**src/rtl/lpif_asym_pkg.sv**
```systemverilog
// Shared types for the asym1 half-rate LPIF packer: slot layout, FSM encoding.
// Latency: n/a (types and constants only).
// Backpressure: n/a.
package lpif_asym_pkg;

  localparam int LPIF_DATA_W   = 128;
  localparam int LPIF_STATE_W  = 4;
  localparam int LPIF_PROTID_W = 2;
  localparam int LPIF_CRC_W    = 4;

  // One full-rate flit; this is also the layout of one half-rate slot.
  typedef struct packed {
    logic [LPIF_STATE_W-1:0]  state;
    logic [LPIF_PROTID_W-1:0] protid;
    logic [LPIF_DATA_W-1:0]   data;
    logic                     dvalid;
    logic [LPIF_CRC_W-1:0]    crc;
    logic                     crc_valid;
    logic                     valid;
  } lpif_flit_t;

  localparam int LPIF_SLOT_W = $bits(lpif_flit_t);

  // EMPTY: no slot0 held. HALF: slot0 held in the accumulator.
  typedef enum logic {
    EMPTY = 1'b0,
    HALF  = 1'b1
  } pack_state_e;

  // Unused slots are emitted with every field cleared.
  localparam lpif_flit_t LPIF_FLIT_ZERO = '0;

endpackage

```
**src/rtl/lpif_flush_timer.sv**
```systemverilog
// Idle timer for a held slot0; raises flush_req on timeout or external trigger.
// Latency: flush_req is combinational from the current timer/pending state.
// Backpressure: a trigger seen while the output is busy is remembered until cleared.
module lpif_flush_timer #(
  parameter int FLUSH_TIMEOUT = 4
) (
  input  logic clk,
  input  logic rst_n,
  input  logic run,        // slot0 held and no flit accepted this cycle
  input  logic clr,        // slot0 leaves the accumulator (or none held)
  input  logic ext_trig,   // in_flush or gen1 mode
  input  logic out_free,
  output logic flush_req
);

  localparam int TW = (FLUSH_TIMEOUT > 1) ? $clog2(FLUSH_TIMEOUT) : 1;
  localparam logic [TW-1:0] T_MAX = TW'(FLUSH_TIMEOUT - 1);

  logic [TW-1:0] timer_q;
  logic          pending_q;

  assign flush_req = run & (ext_trig | (timer_q == T_MAX) | pending_q);

  // Saturating idle count plus sticky flush request held across output stalls
  always_ff @(posedge clk) begin
    if (!rst_n) begin
      timer_q   <= '0;
      pending_q <= 1'b0;
    end else if (clr) begin
      timer_q   <= '0;
      pending_q <= 1'b0;
    end else if (run) begin
      if (timer_q != T_MAX) timer_q <= timer_q + TW'(1);
      if (flush_req && !out_free) pending_q <= 1'b1;
    end
  end

endmodule

```
**src/rtl/lpif_txrx_x4_asym1_half_packer.sv**
```systemverilog
// Packs two full-rate flits into one two-slot half-rate word (slot0 = older, low half).
// Latency: gen1 1 cycle; gen2 pair 1 cycle after slot1; timeout flush FLUSH_TIMEOUT+1 after slot0.
// Backpressure: in_ready follows output-register freedom except for a gen2 slot0 accept.
module lpif_txrx_x4_asym1_half_packer
  import lpif_asym_pkg::*;
#(
  parameter int DATA_W        = LPIF_DATA_W,
  parameter int STATE_W       = LPIF_STATE_W,
  parameter int PROTID_W      = LPIF_PROTID_W,
  parameter int CRC_W         = LPIF_CRC_W,
  parameter int FLUSH_TIMEOUT = 4
) (
  input  logic                  clk_wr,
  input  logic                  rst_wr_n,
  input  logic                  m_gen2_mode,
  input  logic                  in_flush,
  input  logic [STATE_W-1:0]    in_state,
  input  logic [PROTID_W-1:0]   in_protid,
  input  logic [DATA_W-1:0]     in_data,
  input  logic                  in_dvalid,
  input  logic [CRC_W-1:0]      in_crc,
  input  logic                  in_crc_valid,
  input  logic                  in_valid,
  input  logic                  in_push,
  output logic                  in_ready,
  output logic [2*STATE_W-1:0]  out_state,
  output logic [2*PROTID_W-1:0] out_protid,
  output logic [2*DATA_W-1:0]   out_data,
  output logic [1:0]            out_dvalid,
  output logic [2*CRC_W-1:0]    out_crc,
  output logic [1:0]            out_crc_valid,
  output logic [1:0]            out_valid,
  output logic                  out_push,
  input  logic                  out_ready
);

  pack_state_e state_q, state_d;
  lpif_flit_t  in_flit, acc_q, slot0_q, slot1_q;
  logic        out_push_q;
  logic        out_free, accept;
  logic        acc_load, load_solo, load_pair, flush_go;
  logic        flush_req, tmr_run, tmr_clr;

  assign in_flit = '{state:     in_state,
                     protid:    in_protid,
                     data:      in_data,
                     dvalid:    in_dvalid,
                     crc:       in_crc,
                     crc_valid: in_crc_valid,
                     valid:     in_valid};

  assign out_free = !out_push_q || out_ready;

  // A gen2 slot0 only touches the accumulator, so it never waits on the output.
  assign in_ready = rst_wr_n &&
                    (((state_q == HALF) || !m_gen2_mode) ? out_free : 1'b1);
  assign accept   = in_push && in_ready;

  assign tmr_run  = (state_q == HALF) && !accept;
  assign tmr_clr  = (state_q != HALF) || accept || flush_go;
  assign flush_go = flush_req && out_free;

  lpif_flush_timer #(
    .FLUSH_TIMEOUT(FLUSH_TIMEOUT)
  ) u_flush_timer (
    .clk      (clk_wr),
    .rst_n    (rst_wr_n),
    .run      (tmr_run),
    .clr      (tmr_clr),
    .ext_trig (in_flush || !m_gen2_mode),
    .out_free (out_free),
    .flush_req(flush_req)
  );

  // FSM state register
  always_ff @(posedge clk_wr) begin
    if (!rst_wr_n) state_q <= EMPTY;
    else           state_q <= state_d;
  end

  // Next state: gen2 slot0 accept enters HALF; any emitted word returns to EMPTY
  always_comb begin
    state_d = state_q;
    case (state_q)
      EMPTY:   if (acc_load) state_d = HALF;
      HALF:    if (load_pair || flush_go) state_d = EMPTY;
      default: state_d = EMPTY;
    endcase
  end

  // FSM outputs: which register load happens this cycle (accept beats flush in HALF)
  always_comb begin
    acc_load  = 1'b0;
    load_solo = 1'b0;
    load_pair = 1'b0;
    case (state_q)
      EMPTY: begin
        acc_load  = accept && m_gen2_mode;
        load_solo = accept && !m_gen2_mode;
      end
      HALF:    load_pair = accept;
      default: ;
    endcase
  end

  // Accumulator and output word register; the push flag drops once consumed
  always_ff @(posedge clk_wr) begin
    if (!rst_wr_n) begin
      acc_q      <= LPIF_FLIT_ZERO;
      slot0_q    <= LPIF_FLIT_ZERO;
      slot1_q    <= LPIF_FLIT_ZERO;
      out_push_q <= 1'b0;
    end else begin
      if (acc_load) acc_q <= in_flit;
      if (load_solo) begin
        slot0_q    <= in_flit;
        slot1_q    <= LPIF_FLIT_ZERO;
        out_push_q <= 1'b1;
      end else if (load_pair) begin
        slot0_q    <= acc_q;
        slot1_q    <= in_flit;
        out_push_q <= 1'b1;
      end else if (flush_go) begin
        slot0_q    <= acc_q;
        slot1_q    <= LPIF_FLIT_ZERO;
        out_push_q <= 1'b1;
      end else if (out_ready) begin
        out_push_q <= 1'b0;
      end
    end
  end

  assign out_push      = out_push_q;
  assign out_state     = {slot1_q.state,     slot0_q.state};
  assign out_protid    = {slot1_q.protid,    slot0_q.protid};
  assign out_data      = {slot1_q.data,      slot0_q.data};
  assign out_dvalid    = {slot1_q.dvalid,    slot0_q.dvalid};
  assign out_crc       = {slot1_q.crc,       slot0_q.crc};
  assign out_crc_valid = {slot1_q.crc_valid, slot0_q.crc_valid};
  assign out_valid     = {slot1_q.valid,     slot0_q.valid};

endmodule

```
**config.mk**
```make
export PLATFORM = asap7
export DESIGN_NAME = lpif_txrx_x4_asym1_half_packer
export DESIGN_NICKNAME = d
export VERILOG_FILES = /design/src/rtl/lpif_asym_pkg.sv /design/src/rtl/lpif_flush_timer.sv /design/src/rtl/lpif_txrx_x4_asym1_half_packer.sv
export SDC_FILE = /design/constraint.sdc
export NUM_CORES = 1
export LEC_CHECK = 0
export BUFFER_PORTS_ARGS = -buffer_cell BUFx4_ASAP7_75t_R
export CAP_MARGIN = 25
export CELL_PAD_IN_SITES_DETAIL_PLACEMENT = 2
export CELL_PAD_IN_SITES_GLOBAL_PLACEMENT = 2
export CORE_ASPECT_RATIO = 0.9
export CORE_MARGIN = 1
export CORE_UTILIZATION = 37
export CORNER = BC
export CTS_BUF_LIST = BUFx8_ASAP7_75t_R
export CTS_CLUSTER_DIAMETER = 10
export DETAILED_ROUTE_END_ITERATION = 6
export HOLD_SLACK_MARGIN = 10.0
export PLACE_DENSITY = 0.82
export SLEW_MARGIN = 20
export SYNTH_ARGS = -nofsm -noshare
export SYNTH_HDL_FRONTEND = slang
export SYNTH_HIERARCHICAL = 1
export SYNTH_MINIMUM_KEEP_SIZE = 0
export SYNTH_SLANG_ARGS = --single-unit
export TNS_END_PERCENT = 10
```
**constraint.sdc**
```tcl
# times in ps, capacitances in fF
create_clock -name clk_wr -period 284 [get_ports clk_wr]
set_input_delay 56.8 -clock clk_wr [delete_from_list [all_inputs] [get_ports clk_wr]]
set_output_delay 56.8 -clock clk_wr [all_outputs]
set_load 0.5 [all_outputs]
```
# ---- Word-level counts from Yosys, hierarchy flattened
# Cells that the tools add are included.
dict set report word_totals {
  register_bits 428
  inputBits 147
  elab_cells 73
  output_inout_bits 284
}
dict set report classes {
  n_eq_ne 2
  mux 16
  n_bitwise 5
  reduce_logical 24
  n_addsub 1
}
# op count
set op_table {}
lappend op_table {{$mux 141} 5}
lappend op_table {{$mux 1} 10}
lappend op_table {{$logic_and 1x1->1} 7}
lappend op_table {{$logic_or 1x1->1} 6}
lappend op_table {{$logic_not 1->1} 4}
lappend op_table {{$reduce_and 2->1} 2}
lappend op_table {{$reduce_bool 4->1} 1}
lappend op_table {{$reduce_or 2->1} 2}
lappend op_table {{$reduce_bool 3->1} 1}
lappend op_table {{$add 2x1->2 const B} 1}
lappend op_table {{$eq 2x2->1 const B} 1}
lappend op_table {{$ne 2x2->1 const B} 1}
lappend op_table {{$not 1->1} 2}
lappend op_table {{$or 1x1->1} 2}
lappend op_table {{$pmux 1 s2} 1}
lappend op_table {{$reduce_bool 2->1} 1}
lappend op_table {{$and 1x1->1} 1}

# ---- Logic depth before layout (Yosys ltp)
# Gate-level depths: netlist of run 1.
dict set report logic_depth {
  word_depth 12
  mapped_depth 12
  mapped_depth_nobuf 10
}

# ---- Modules after synthesis
# Netlist of run 1, hierarchy kept.
# mod n_inst cells_each seq_area_each_um2 area_per_inst_um2
set by_module_without_submodules {}
lappend by_module_without_submodules {lpif_txrx_x4_asym1_half_packer 1 2035 123.930 268.330}
lappend by_module_without_submodules {lpif_flush_timer 1 16 0.875 2.070}

# ---- Worst setup path before layout of run 1
# OpenSTA, ideal clock, no wires.
dict set report synth_path {
  path_type {input-to-reg}
  startpoint {input m_gen2_mode}
  endpoint {register slot0_q, in the netlist out_state[2]}
  path_buffers 3
  cell_stages 12
  setup_slack_ps 26.1
  required_ps 268.6
  setup_ps 15.4
  arrival_ps 242.5
  cell_sequence {INVx1 OR2x2 INVx1 OA211x2 NOR2x1 AOI21x1 AO221x1 BUFx3 BUFx12f BUFx12f NAND2x1 AO32x1}
}
dict set report synth_via {
  elab_chain_len 10
  elab_cells_between_ends 18
  cone_classes {mux: 5; bitwise: 3; reduce/logical: 10}
}
# item line
set synth_lines {}
lappend synth_lines {{from (decl)} lpif_txrx_x4_asym1_half_packer.sv:15} ;# input logic m_gen2_mode,
lappend synth_lines {{$logic_not 1->1 (*)} {lpif_txrx_x4_asym1_half_packer.sv:56, lpif_txrx_x4_asym1_half_packer.sv:70}}
lappend synth_lines {{$logic_or 1x1->1} lpif_txrx_x4_asym1_half_packer.sv:56} ;# (((state_q == HALF) || !m_gen2_mode) ? out_free : 1'b1);
lappend synth_lines {{$mux 1} lpif_txrx_x4_asym1_half_packer.sv:56}
lappend synth_lines {{$logic_and 1x1->1} lpif_txrx_x4_asym1_half_packer.sv:55} ;# assign in_ready = rst_wr_n &&
lappend synth_lines {{$logic_and 1x1->1} lpif_txrx_x4_asym1_half_packer.sv:57} ;# assign accept = in_push && in_ready;
lappend synth_lines {{$logic_not 1->1} lpif_txrx_x4_asym1_half_packer.sv:59} ;# assign tmr_run = (state_q == HALF) && !accept;
lappend synth_lines {{$logic_and 1x1->1} lpif_txrx_x4_asym1_half_packer.sv:59}
lappend synth_lines {{$and 1x1->1 (*)} lpif_flush_timer.sv:22} ;# assign flush_req = run & (ext_trig | (timer_q == T_MAX) | pending_q);
lappend synth_lines {{via flush_req} lpif_txrx_x4_asym1_half_packer.sv:42} ;# logic flush_req, tmr_run, tmr_clr;
lappend synth_lines {{$logic_and 1x1->1 (*)} lpif_txrx_x4_asym1_half_packer.sv:61} ;# assign flush_go = flush_req && out_free;
lappend synth_lines {{$reduce_bool 3->1 (no source line) (*)} -}
lappend synth_lines {{to (signal assigned)} lpif_txrx_x4_asym1_half_packer.sv:116} ;# slot0_q <= in_flit;
lappend synth_lines {{to (signal assigned)} lpif_txrx_x4_asym1_half_packer.sv:120} ;# slot0_q <= acc_q;
lappend synth_lines {{to (signal assigned)} lpif_txrx_x4_asym1_half_packer.sv:124} ;# slot0_q <= acc_q;
lappend synth_lines {{to (decl)} lpif_txrx_x4_asym1_half_packer.sv:38} ;# lpif_flit_t in_flit, acc_q, slot0_q, slot1_q;
# The timed path passes the listed nets; every way through them passes the cells marked *.
# A chain may end at the register's enable or synchronous reset.

# ---- Final worst setup path of run 1
dict set report layout_path {
  startpoint {input rst_wr_n}
  endpoint {output in_ready}
}
dict set report layout_via {
  elab_chain_len 1
}
# item line
set layout_lines {}
lappend layout_lines {{from (decl)} lpif_txrx_x4_asym1_half_packer.sv:14} ;# input logic rst_wr_n,
lappend layout_lines {{$logic_and 1x1->1} lpif_txrx_x4_asym1_half_packer.sv:55}
lappend layout_lines {{to (decl)} lpif_txrx_x4_asym1_half_packer.sv:25} ;# output logic in_ready,
# Every way passes these cells.

==> run_results.csv, run 1 <==
group,metric,value,unit
run_status,status,"completed",
placement,gp_congestion,0.5598,
floorplan,die_w,30.50,µm
placement,numPortBuffers,430,
routing,vias_per_cell,7.300,
routing,initialDrtViolationCount,352,
floorplan,start_util,0.3744,
placement,dpl_worst_slack,0.6656,ps
routing,drt-pass1-iter-count,4,
grt,grt_pass1_vias,20870,
worst_setup_path,required,227,ps
timing,tns,0,ps
routing,drtAntennaViolNets,0,
cts,cts.path.max_buffers,3,
cts,cts_buffers,50,
power_and_ir_drop,switching_share,0.2483,
timing,setup_ws,6.540,ps
timing,setup_violations,0,
worst_setup_path,cpMostUsedCell,"BUFx4",
worst_setup_path,cp_cell_sequence,"BUFx4, BUFx6f, BUFx16f, OA21x2, BUFx4",
cts,clock_sinks,428,
synth,ys_types,27,
power_and_ir_drop,p_sw,1.296,mW
final_layout,layout_commonest_cell,"NAND2x1",
worst_setup_path,cp_slowest_cell,"BUFx16f",
power_and_ir_drop,comb_power_share,0.141,
synth,ys_warn_count,33,
timing,worst_slew_pin_slew,191.3,ps
grt,grt_max_degree,144,
synth,synthCells,2051,
worst_setup_path,crit_fanout,58,
placement,place_area,314.8,µm²
cts,cts_resized,0,
cts,cts_tree,"built",
power_and_ir_drop,clkPwrFrac,0.374,
grt,grt.overflow.total,0,
final_layout,antenna_cells,0,
cts,path_clk_slew,12,ps
cts,clk_latency,66,ps
timing,drv_slew,0,
worst_setup_path,crit_path_max_incr_delay,32,ps
worst_setup_path,arrival,221,ps
final_layout,area_delta_synth_final,25.28,%
worst_hold_path,worstHoldPathType,"primary input to register",
final_layout,drive_gt1_frac,0.3436,
power_and_ir_drop,peakVddDrop,4686,µV
synth,synth_nets,2198,
floorplan,rows,94,
final_layout,final_nets,2742,
timing,clock_skew,3.755,ps
routing,wl_per_cell,2.898,µm
power_and_ir_drop,p_int,3.924,mW
worst_setup_path,cp_top_family,"buffers and inverters",
routing,drc,0,
floorplan,io_pins,431,
timing,fin_crit,277.5,ps
worst_setup_path,cp-end-kind,"output pin",
synth,synth.avg_cell_area,0.1318,µm²
synth,seq_area_frac_synth,0.4616,
timing,finalHoldViolations,0,
routing,vias,20974,
timing,period_share,0.9770,
floorplan,die_y,27.65,µm
final_layout,design_area,338.8,µm²
power_and_ir_drop,p_leak,226.2,nW
timing,rsz0062_at_grt,"false",
worst_setup_path,setup.worst_path.start_class,"primary input",
job,cap_violations,0,
power_and_ir_drop,total_power,5.221,mW
worst_setup_path,worst-setup-path-type,"primary input to output pin",
floorplan,core,722.3,µm²
grt,grt_usage,0.1153,
routing,drt-total-wl,8325,µm
worst_setup_path,path_buf_inv,4,
floorplan,dieArea,843.1,µm²
synth,synthesis.area,270.4,µm²
grt,grt_pass1_wl,12320,µm
timing,max_slew_margin,0.4023,
power_and_ir_drop,p_per_area,15410,mW/mm²
cts,htreeDepth,2,
cts,postCtsSetupBuffers,0,
power_and_ir_drop,p_seq_frac,0.485,
synth,synth_seq_cells,428,
placement,post-dp-hpwl,5526,µm
final_layout,final_cell_mix,"NAND2x1, BUFx4, DFFHQNx1",
cts,cts-root-buf,"BUFx8",
timing,fmax,3.604,GHz
## state kept, by name, indices dropped and copies added, names as in the netlist
name / flops
out_valid: 2
out_dvalid: 2
out_data: 256
u_flush_timer/timer_q: 2
out_push: 1
out_state: 8
out_crc_valid: 2
out_protid: 4
out_crc: 8
state_q: 1
acc_q: 141
u_flush_timer/pending_q: 1
## cell usage after synthesis
master / number / area share
AND2x2: 4 / 0.0013
AND3x1: 1 / 0.00032
AND3x4: 1 / 0.00075
AO221x1: 1 / 0.00054
AO22x1: 2 / 0.00097
AO31x2: 1 / 0.00086
AO32x1: 139 / 0.060
AOI211x1: 2 / 0.0013
AOI21x1: 145 / 0.063
BUFx12f: 21 / 0.020
BUFx2: 89 / 0.024
BUFx3: 44 / 0.014
BUFx4f: 10 / 0.0043
BUFx6f: 9 / 0.0049
DFFHQNx1: 428 / 0.46
INVx1: 291 / 0.047
INVx2: 2 / 0.00043
INVx3: 1 / 0.00027
NAND2x1: 563 / 0.18
NOR2x1: 4 / 0.0013
NOR2x2: 1 / 0.00054
NOR3x1: 1 / 0.00059
OA211x2: 143 / 0.062
OA21x2: 3 / 0.0011
OR2x2: 1 / 0.00032
OR3x1: 143 / 0.046
OR4x1: 1 / 0.00038
## metal layers
metal  wire, µm  GRT usage
M6            0          0
M3         4161     0.2453
M4          753    0.04055
M2         3070     0.2458
M7            0          0
M5          339    0.02823
## worst reg2reg max path: stages, from the launching register on
cell,delay [ps]
DFFHQNx1,45
OA211x2,27
NOR2x1,12
INVx2,10
NOR2x1,14
AND2x2,25
BUFx24,24
OR3x1,91
AOI21x1,10
## kinds of logic after synthesis
logic type,synth area share
compound gates,0.1890
simple gates,0.2339
buf+inv,0.1156
flops,0.4616
## worst paths after layout
path,from,endpoint,slack (ps),cells after the start
worst max-delay path,rst_wr_n,in_ready,7,5
worst min-delay path,in_crc[1],out_crc[1],22,3
worst max register to register,out_push,out_state[7],14,8
worst min register to register,out_data[166],out_data[166],45,2
## per-stage QoR
step             util  hold slack [ps]  instances
6_report       0.4690            21.73       2873
4_1_cts        0.4683            15.44       2871
5_1_grt        0.4690            16.02       2873
3_5_place_dp   0.4358            44.67       2636
2_1_floorplan       -            43.05       2051
3_3_place_gp   0.4358            44.45       2636
## cell type report
cell class | count | area (µm²)
Timing Repair Buffer | 665 | 66.50
Multi-Input combinational cell | 1156 | 114.5
Clock inverter | 27 | 1.458
Sequential cell | 428 | 124.8
Fill cell | 4538 | 383.5
Inverter | 294 | 12.92
Tap cell | 236 | 6.882
Clock buffer | 67 | 11.72
## power groups by stage
stage	sequential, mW	clock, mW	combinational, mW
floorplan	2.59	0	0.405
global placement	2.60	0	0.675
detailed placement	2.60	0	0.685
CTS	2.53	1.96	0.733
global route	2.54	2.04	0.769
finish	2.53	1.95	0.737
## timing repair
item	CTS	global route
endpoints found under the setup margin	0	1
endpoints found under the hold margin	275	0
hold buffers	141	0
Power figures use the tool's default switching activity.
==> inputs of run 2 (changes only) <==
- CTS_CLUSTER_DIAMETER: 10 -> unset
- clock period: 284 -> 280 ps (I/O delays scaled with it)
==> run_results.csv, run 2 (synthesis gave the netlist of run 1 again) <==
group,metric,value,unit
run_status,status,"completed",
worst_hold_path,worstHoldPathType,"primary input to register",
timing,clock_skew,4.520,ps
grt,m2_usage,0.2482,
worst_setup_path,required,336,ps
final_layout,area_delta_synth_final,25.13,%
timing,max_slew_margin,0.3972,
cts,cts_hold_buffers,141,
worst_setup_path,worst-setup-path-type,"register to register",
grt,grt_usage,0.1146,
routing,initialDrtViolationCount,423,
final_layout,final_nets,2747,
routing,wl_per_cell,2.855,µm
cts,htreeDepth,2,
worst_setup_path,crit_path_max_incr_delay,45,ps
worst_setup_path,arrival,328,ps
power_and_ir_drop,total_power,5.251,mW
grt,grt_pass1_vias,20937,
grt,grt_max_degree,144,
floorplan,dieArea,843.1,µm²
timing,rsz0062_at_grt,"false",
floorplan,io_pins,431,
grt,grt_use_m3,0.2410,
placement,place_area,315.4,µm²
placement,numPortBuffers,430,
worst_setup_path,cp-end-kind,"register",
worst_setup_path,setup.worst_path.start_class,"register",
timing,fmax,3.674,GHz
routing,drt-total-wl,8207,µm
cts,clk_latency,66,ps
routing,drtAntennaViolNets,0,
final_layout,regArea,124.8,µm²
timing,period_share,0.9720,
final_layout,design_area,338.3,µm²
floorplan,core,722.3,µm²
cts,path_clk_slew,13,ps
final_layout,final_cell_mix,"NAND2x1, BUFx4, DFFHQNx1",
final_layout,fillerInstances,4536,
timing,setup_violations,0,
power_and_ir_drop,p_leak,226.0,nW
floorplan,die_w,30.50,µm
cts,cts.path.max_buffers,3,
final_layout,drive_gt1_frac,0.3422,
routing,vias_per_cell,7.277,
timing,worst_slew_pin_slew,192.9,ps
placement,gp_congestion,0.5585,
cts,cts_tree,"built",
grt,grtUsagem4,0.03951,
cts,cts-root-buf,"BUFx8",
power_and_ir_drop,peakVddDrop,3930,µV
job,cap_violations,0,
routing,vias,20922,
power_and_ir_drop,p_per_area,15520,mW/mm²
cts,clock_sinks,428,
grt,grt_pass1_wl,12260,µm
floorplan,rows,94,
cts,cts_resized,0,
floorplan,die_y,27.65,µm
routing,drt-pass1-iter-count,4,
timing,tns,0,ps
grt,grt.overflow.total,0,
cts,cts_buffers,50,
timing,fin_crit,272.2,ps
final_layout,multiInputGateArea,114.5,µm²
grt,grt.busiest_layer,"M2",
cts,postCtsSetupBuffers,0,
worst_setup_path,cpMostUsedCell,"NOR2x1",
floorplan,start_util,0.3744,
final_layout,largest_reg_flops,256,
timing,finalHoldViolations,0,
timing,drv_slew,0,
final_layout,layout_commonest_cell,"NAND2x1",
placement,post-dp-hpwl,5554,µm
worst_setup_path,cp_cell_sequence,"OA211x2, NOR2x1, INVx2, NOR2x1, AND2x2, BUFx24, OR3x1, AOI21x1",
worst_setup_path,cp_slowest_cell,"DFFHQNx1",
routing,drc,0,
worst_setup_path,crit_fanout,52,
final_layout,antenna_cells,0,
run 2: cell types whose count changed in the layout (fill, tap and decap cells not counted), moves of 2 or more:
| cell | delta |
|---|---|
| BUFx8 | -4 |
| BUFx3 | +2 |
| BUFx6f | +6 |
| INVx1 | +5 |
| INVx2 | -7 |
run 2: cell type report:
class | count | area share
Clock buffer | 64 | 0.03309
Clock inverter | 27 | 0.004309
Inverter | 294 | 0.03818
Multi-Input combinational cell | 1156 | 0.3383
Sequential cell | 428 | 0.3689
Tap cell | 236 | 0.02034
Timing Repair Buffer | 670 | 0.1969
run 2: layer usage:
| metal | part of all wire | wire [µm] | vias to the layer above |
|---|---|---|---|
| M1 | - | - | 7833 |
| M2 | 0.38 | 3101 | 11580 |
| M3 | 0.49 | 4051 | 1137 |
| M4 | 0.085 | 699 | 366 |
| M5 | 0.043 | 349 | 4 |
| M6 | 0 | 0 | 2 |
| M7 | 0.00049 | 4 | - |
run 2: power by group:
group / switching, mW / internal, mW / leakage [nW]
clock network: 0.882 / 1.05 / 10.5
registers: 0.0905 / 2.48 / 70.1
logic: 0.343 / 0.405 / 145
run 2: critical path, delay by kind of cell (launching register included):
| family | cells | cell delay [ps] |
|---|---|---|
| flops | 1 | 45 |
| buf+inv | 2 | 32 |
| compound gates | 2 | 36 |
| simple gates | 4 | 95 |
run 2: through the flow:
stage	std cells	setup WS, ps	util	hold slack (ps)
floorplan	2051	22.93	-	43.05
global placement	2643	0.1456	0.4367	44.48
detailed placement	2643	-4.003	0.4367	44.64
CTS	2875	34.33	0.4684	14.05
global route	2875	8.029	0.4684	14.13
finish	2875	7.835	0.4684	19.90
run 2: path summary, 6_finish.rpt:
path | start | end | slack (ps) | cells after the start
min | in_data[84] | out_data[84] | 20 | 3
max | out_push | out_protid[3] | 8 | 8
min reg2reg | out_data[147] | out_data[147] | 45 | 2
max reg2reg | out_push | out_protid[3] | 8 | 8
==> inputs of run 3 (changes only) <==
- CORE_MARGIN: 1 -> 1.2
- clock period: 280 -> 312 ps (I/O delays scaled with it)
==> run_results.csv, run 3 (synthesis gave the netlist of run 1 again) <==
group,metric,value,unit
cts,cts_buffers,51,
floorplan,dieArea,866.5,µm²
cts,htreeDepth,2,
placement,post-dp-hpwl,5547,µm
power_and_ir_drop,peakVddDrop,4775,µV
routing,wl_m2,2889,µm
floorplan,io_pins,431,
floorplan,start_util,0.3751,
cts,path_clk_slew,12,ps
job,cap_violations,0,
worst_setup_path,arrival,311,ps
power_and_ir_drop,p_leak,214.6,nW
placement,numPortBuffers,430,
worst_setup_path,setup.worst_path.start_class,"register",
worst_setup_path,required,367,ps
grt,grt_max_degree,86,
floorplan,die_y,28.05,µm
grt,grt.overflow.total,0,
final_layout,area_delta_synth_final,20.07,%
timing,period_share,0.8212,
floorplan,die_w,30.90,µm
routing,route.m4.wl,676,µm
cts,cts.path.max_buffers,3,
timing,rsz0062_at_grt,"false",
grt,grt_usage,0.1024,
routing,drt-pass1-iter-count,4,
cts,postCtsSetupBuffers,0,
routing,drtAntennaViolNets,0,
placement,gp_congestion,0.5524,
routing,drt-total-wl,7599,µm
timing,worst_slew_pin_slew,170.7,ps
floorplan,rows,94,
worst_setup_path,crit_fanout,21,
timing,setup_violations,0,
timing,clock_skew,4.430,ps
final_layout,layout_commonest_cell,"NAND2x1",
routing,vias_per_cell,7.323,
routing,vias,19947,
timing,drv_slew,0,
timing,fmax,3.903,GHz
power_and_ir_drop,p_per_area,14020,mW/mm²
power_and_ir_drop,total_power,4.552,mW
worst_setup_path,cp_slowest_cell,"DFFHQNx1",
timing,tns,0,ps
cts,clk_latency,67,ps
cts,cts_resized,0,
floorplan,core,720.9,µm²
worst_setup_path,cp_cell_sequence,"OA211x2, NOR2x1, INVx2, NOR2x1, INVx1, AOI211x1, BUFx6f, BUFx6f, NAND2x1, AO32x1",
timing,max_slew_margin,0.4666,
routing,wl_per_cell,2.790,µm
final_layout,final_cell_mix,"NAND2x1, BUFx4, DFFHQNx1",
worst_setup_path,cp_top_family,"buffers and inverters",
final_layout,final_nets,2603,
final_layout,drive_gt1_frac,0.3002,
timing,worst_hold_slack,15.12,ps
worst_setup_path,crit_path_max_incr_delay,44,ps
worst_setup_path,path_buf_inv,4,
cts,clock_sinks,428,
grt,grt_pass1_wl,11410,µm
final_layout,antenna_cells,0,
routing,wl_m3,3612,µm
worst_hold_path,worstHoldPathType,"primary input to register",
final_layout,finalNonFillerCells,2724,
grt,grt_pass1_vias,19821,
placement,dpl.cell_count,2633,
worst_setup_path,worst-setup-path-type,"register to register",
cts,cts_hold_buffers,6,
routing,drc,0,
timing,fin_crit,256.2,ps
cts,cts_tree,"built",
cts,cts-root-buf,"BUFx8",
final_layout,largest_reg_flops,256,
run_status,status,"completed",
timing,finalHoldViolations,0,
routing,initialDrtViolationCount,459,
final_layout,fillerInstances,4379,
worst_setup_path,cp-end-kind,"register",
-- run 3: changes by cell type in the layout (fill, tap and decap cells not counted), moves of 5 or more --
| cell | change |
|---|---|
| BUFx2 | -135 |
| BUFx3 | +20 |
| BUFx6f | -29 |
| INVx1 | +5 |
-- run 3: worst register-to-register path, stage by stage, from the launching register on --
cell,delay (ps)
DFFHQNx1,44
OA211x2,26
NOR2x1,11
INVx2,13
NOR2x1,17
INVx1,12
AOI211x1,21
BUFx6f,27
BUFx6f,34
NAND2x1,21
AO32x1,19
-- run 3: area by class of cell --
type                       instances  area [µm²]  area share
sequential                       428       124.8      0.3844
multi-input combinational       1156       114.5      0.3526
timing repair buffer             525       53.86      0.1659
clock buffer                      61       10.67     0.03287
tap                              236       6.882     0.02120
inverter                         294       12.92     0.03979
clock inverter                    24       1.079    0.003323
-- run 3: per-layer routing --
layer | track usage | up-vias
M1 | - | 7538
M5 | 0.03555 | 2
M2 | 0.2228 | 10980
M7 | 0 | -
M3 | 0.2056 | 1079
M6 | 0 | 0
M4 | 0.03698 | 348
-- run 3: worst paths after layout --
check,start,to,slack [ps],cells after the start
min reg2reg,out_data[177],out_data[177],45,2
max reg2reg,out_push,out_protid[1],56,10
max,out_push,out_protid[1],56,10
min,in_data[14],out_data[14],15,2
-- run 3: per-stage QoR --
stage | worst slack, ps | util | instance area (µm²)
5_1_grt | 44.88 | 0.4504 | 324.7
2_1_floorplan | 48.53 | - | 270.4
4_1_cts | 59.80 | 0.4504 | 324.7
3_3_place_gp | 17.29 | 0.4335 | 312.5
3_5_place_dp | 14.77 | 0.4335 | 312.5
6_report | 55.79 | 0.4504 | 324.7
-- run 3: report_power, final --
group | switching (mW) | internal [mW] | total [mW]
clock | 0.741 | 0.895 | 1.64
combinational | 0.289 | 0.324 | 0.612
sequential | 0.0803 | 2.22 | 2.30
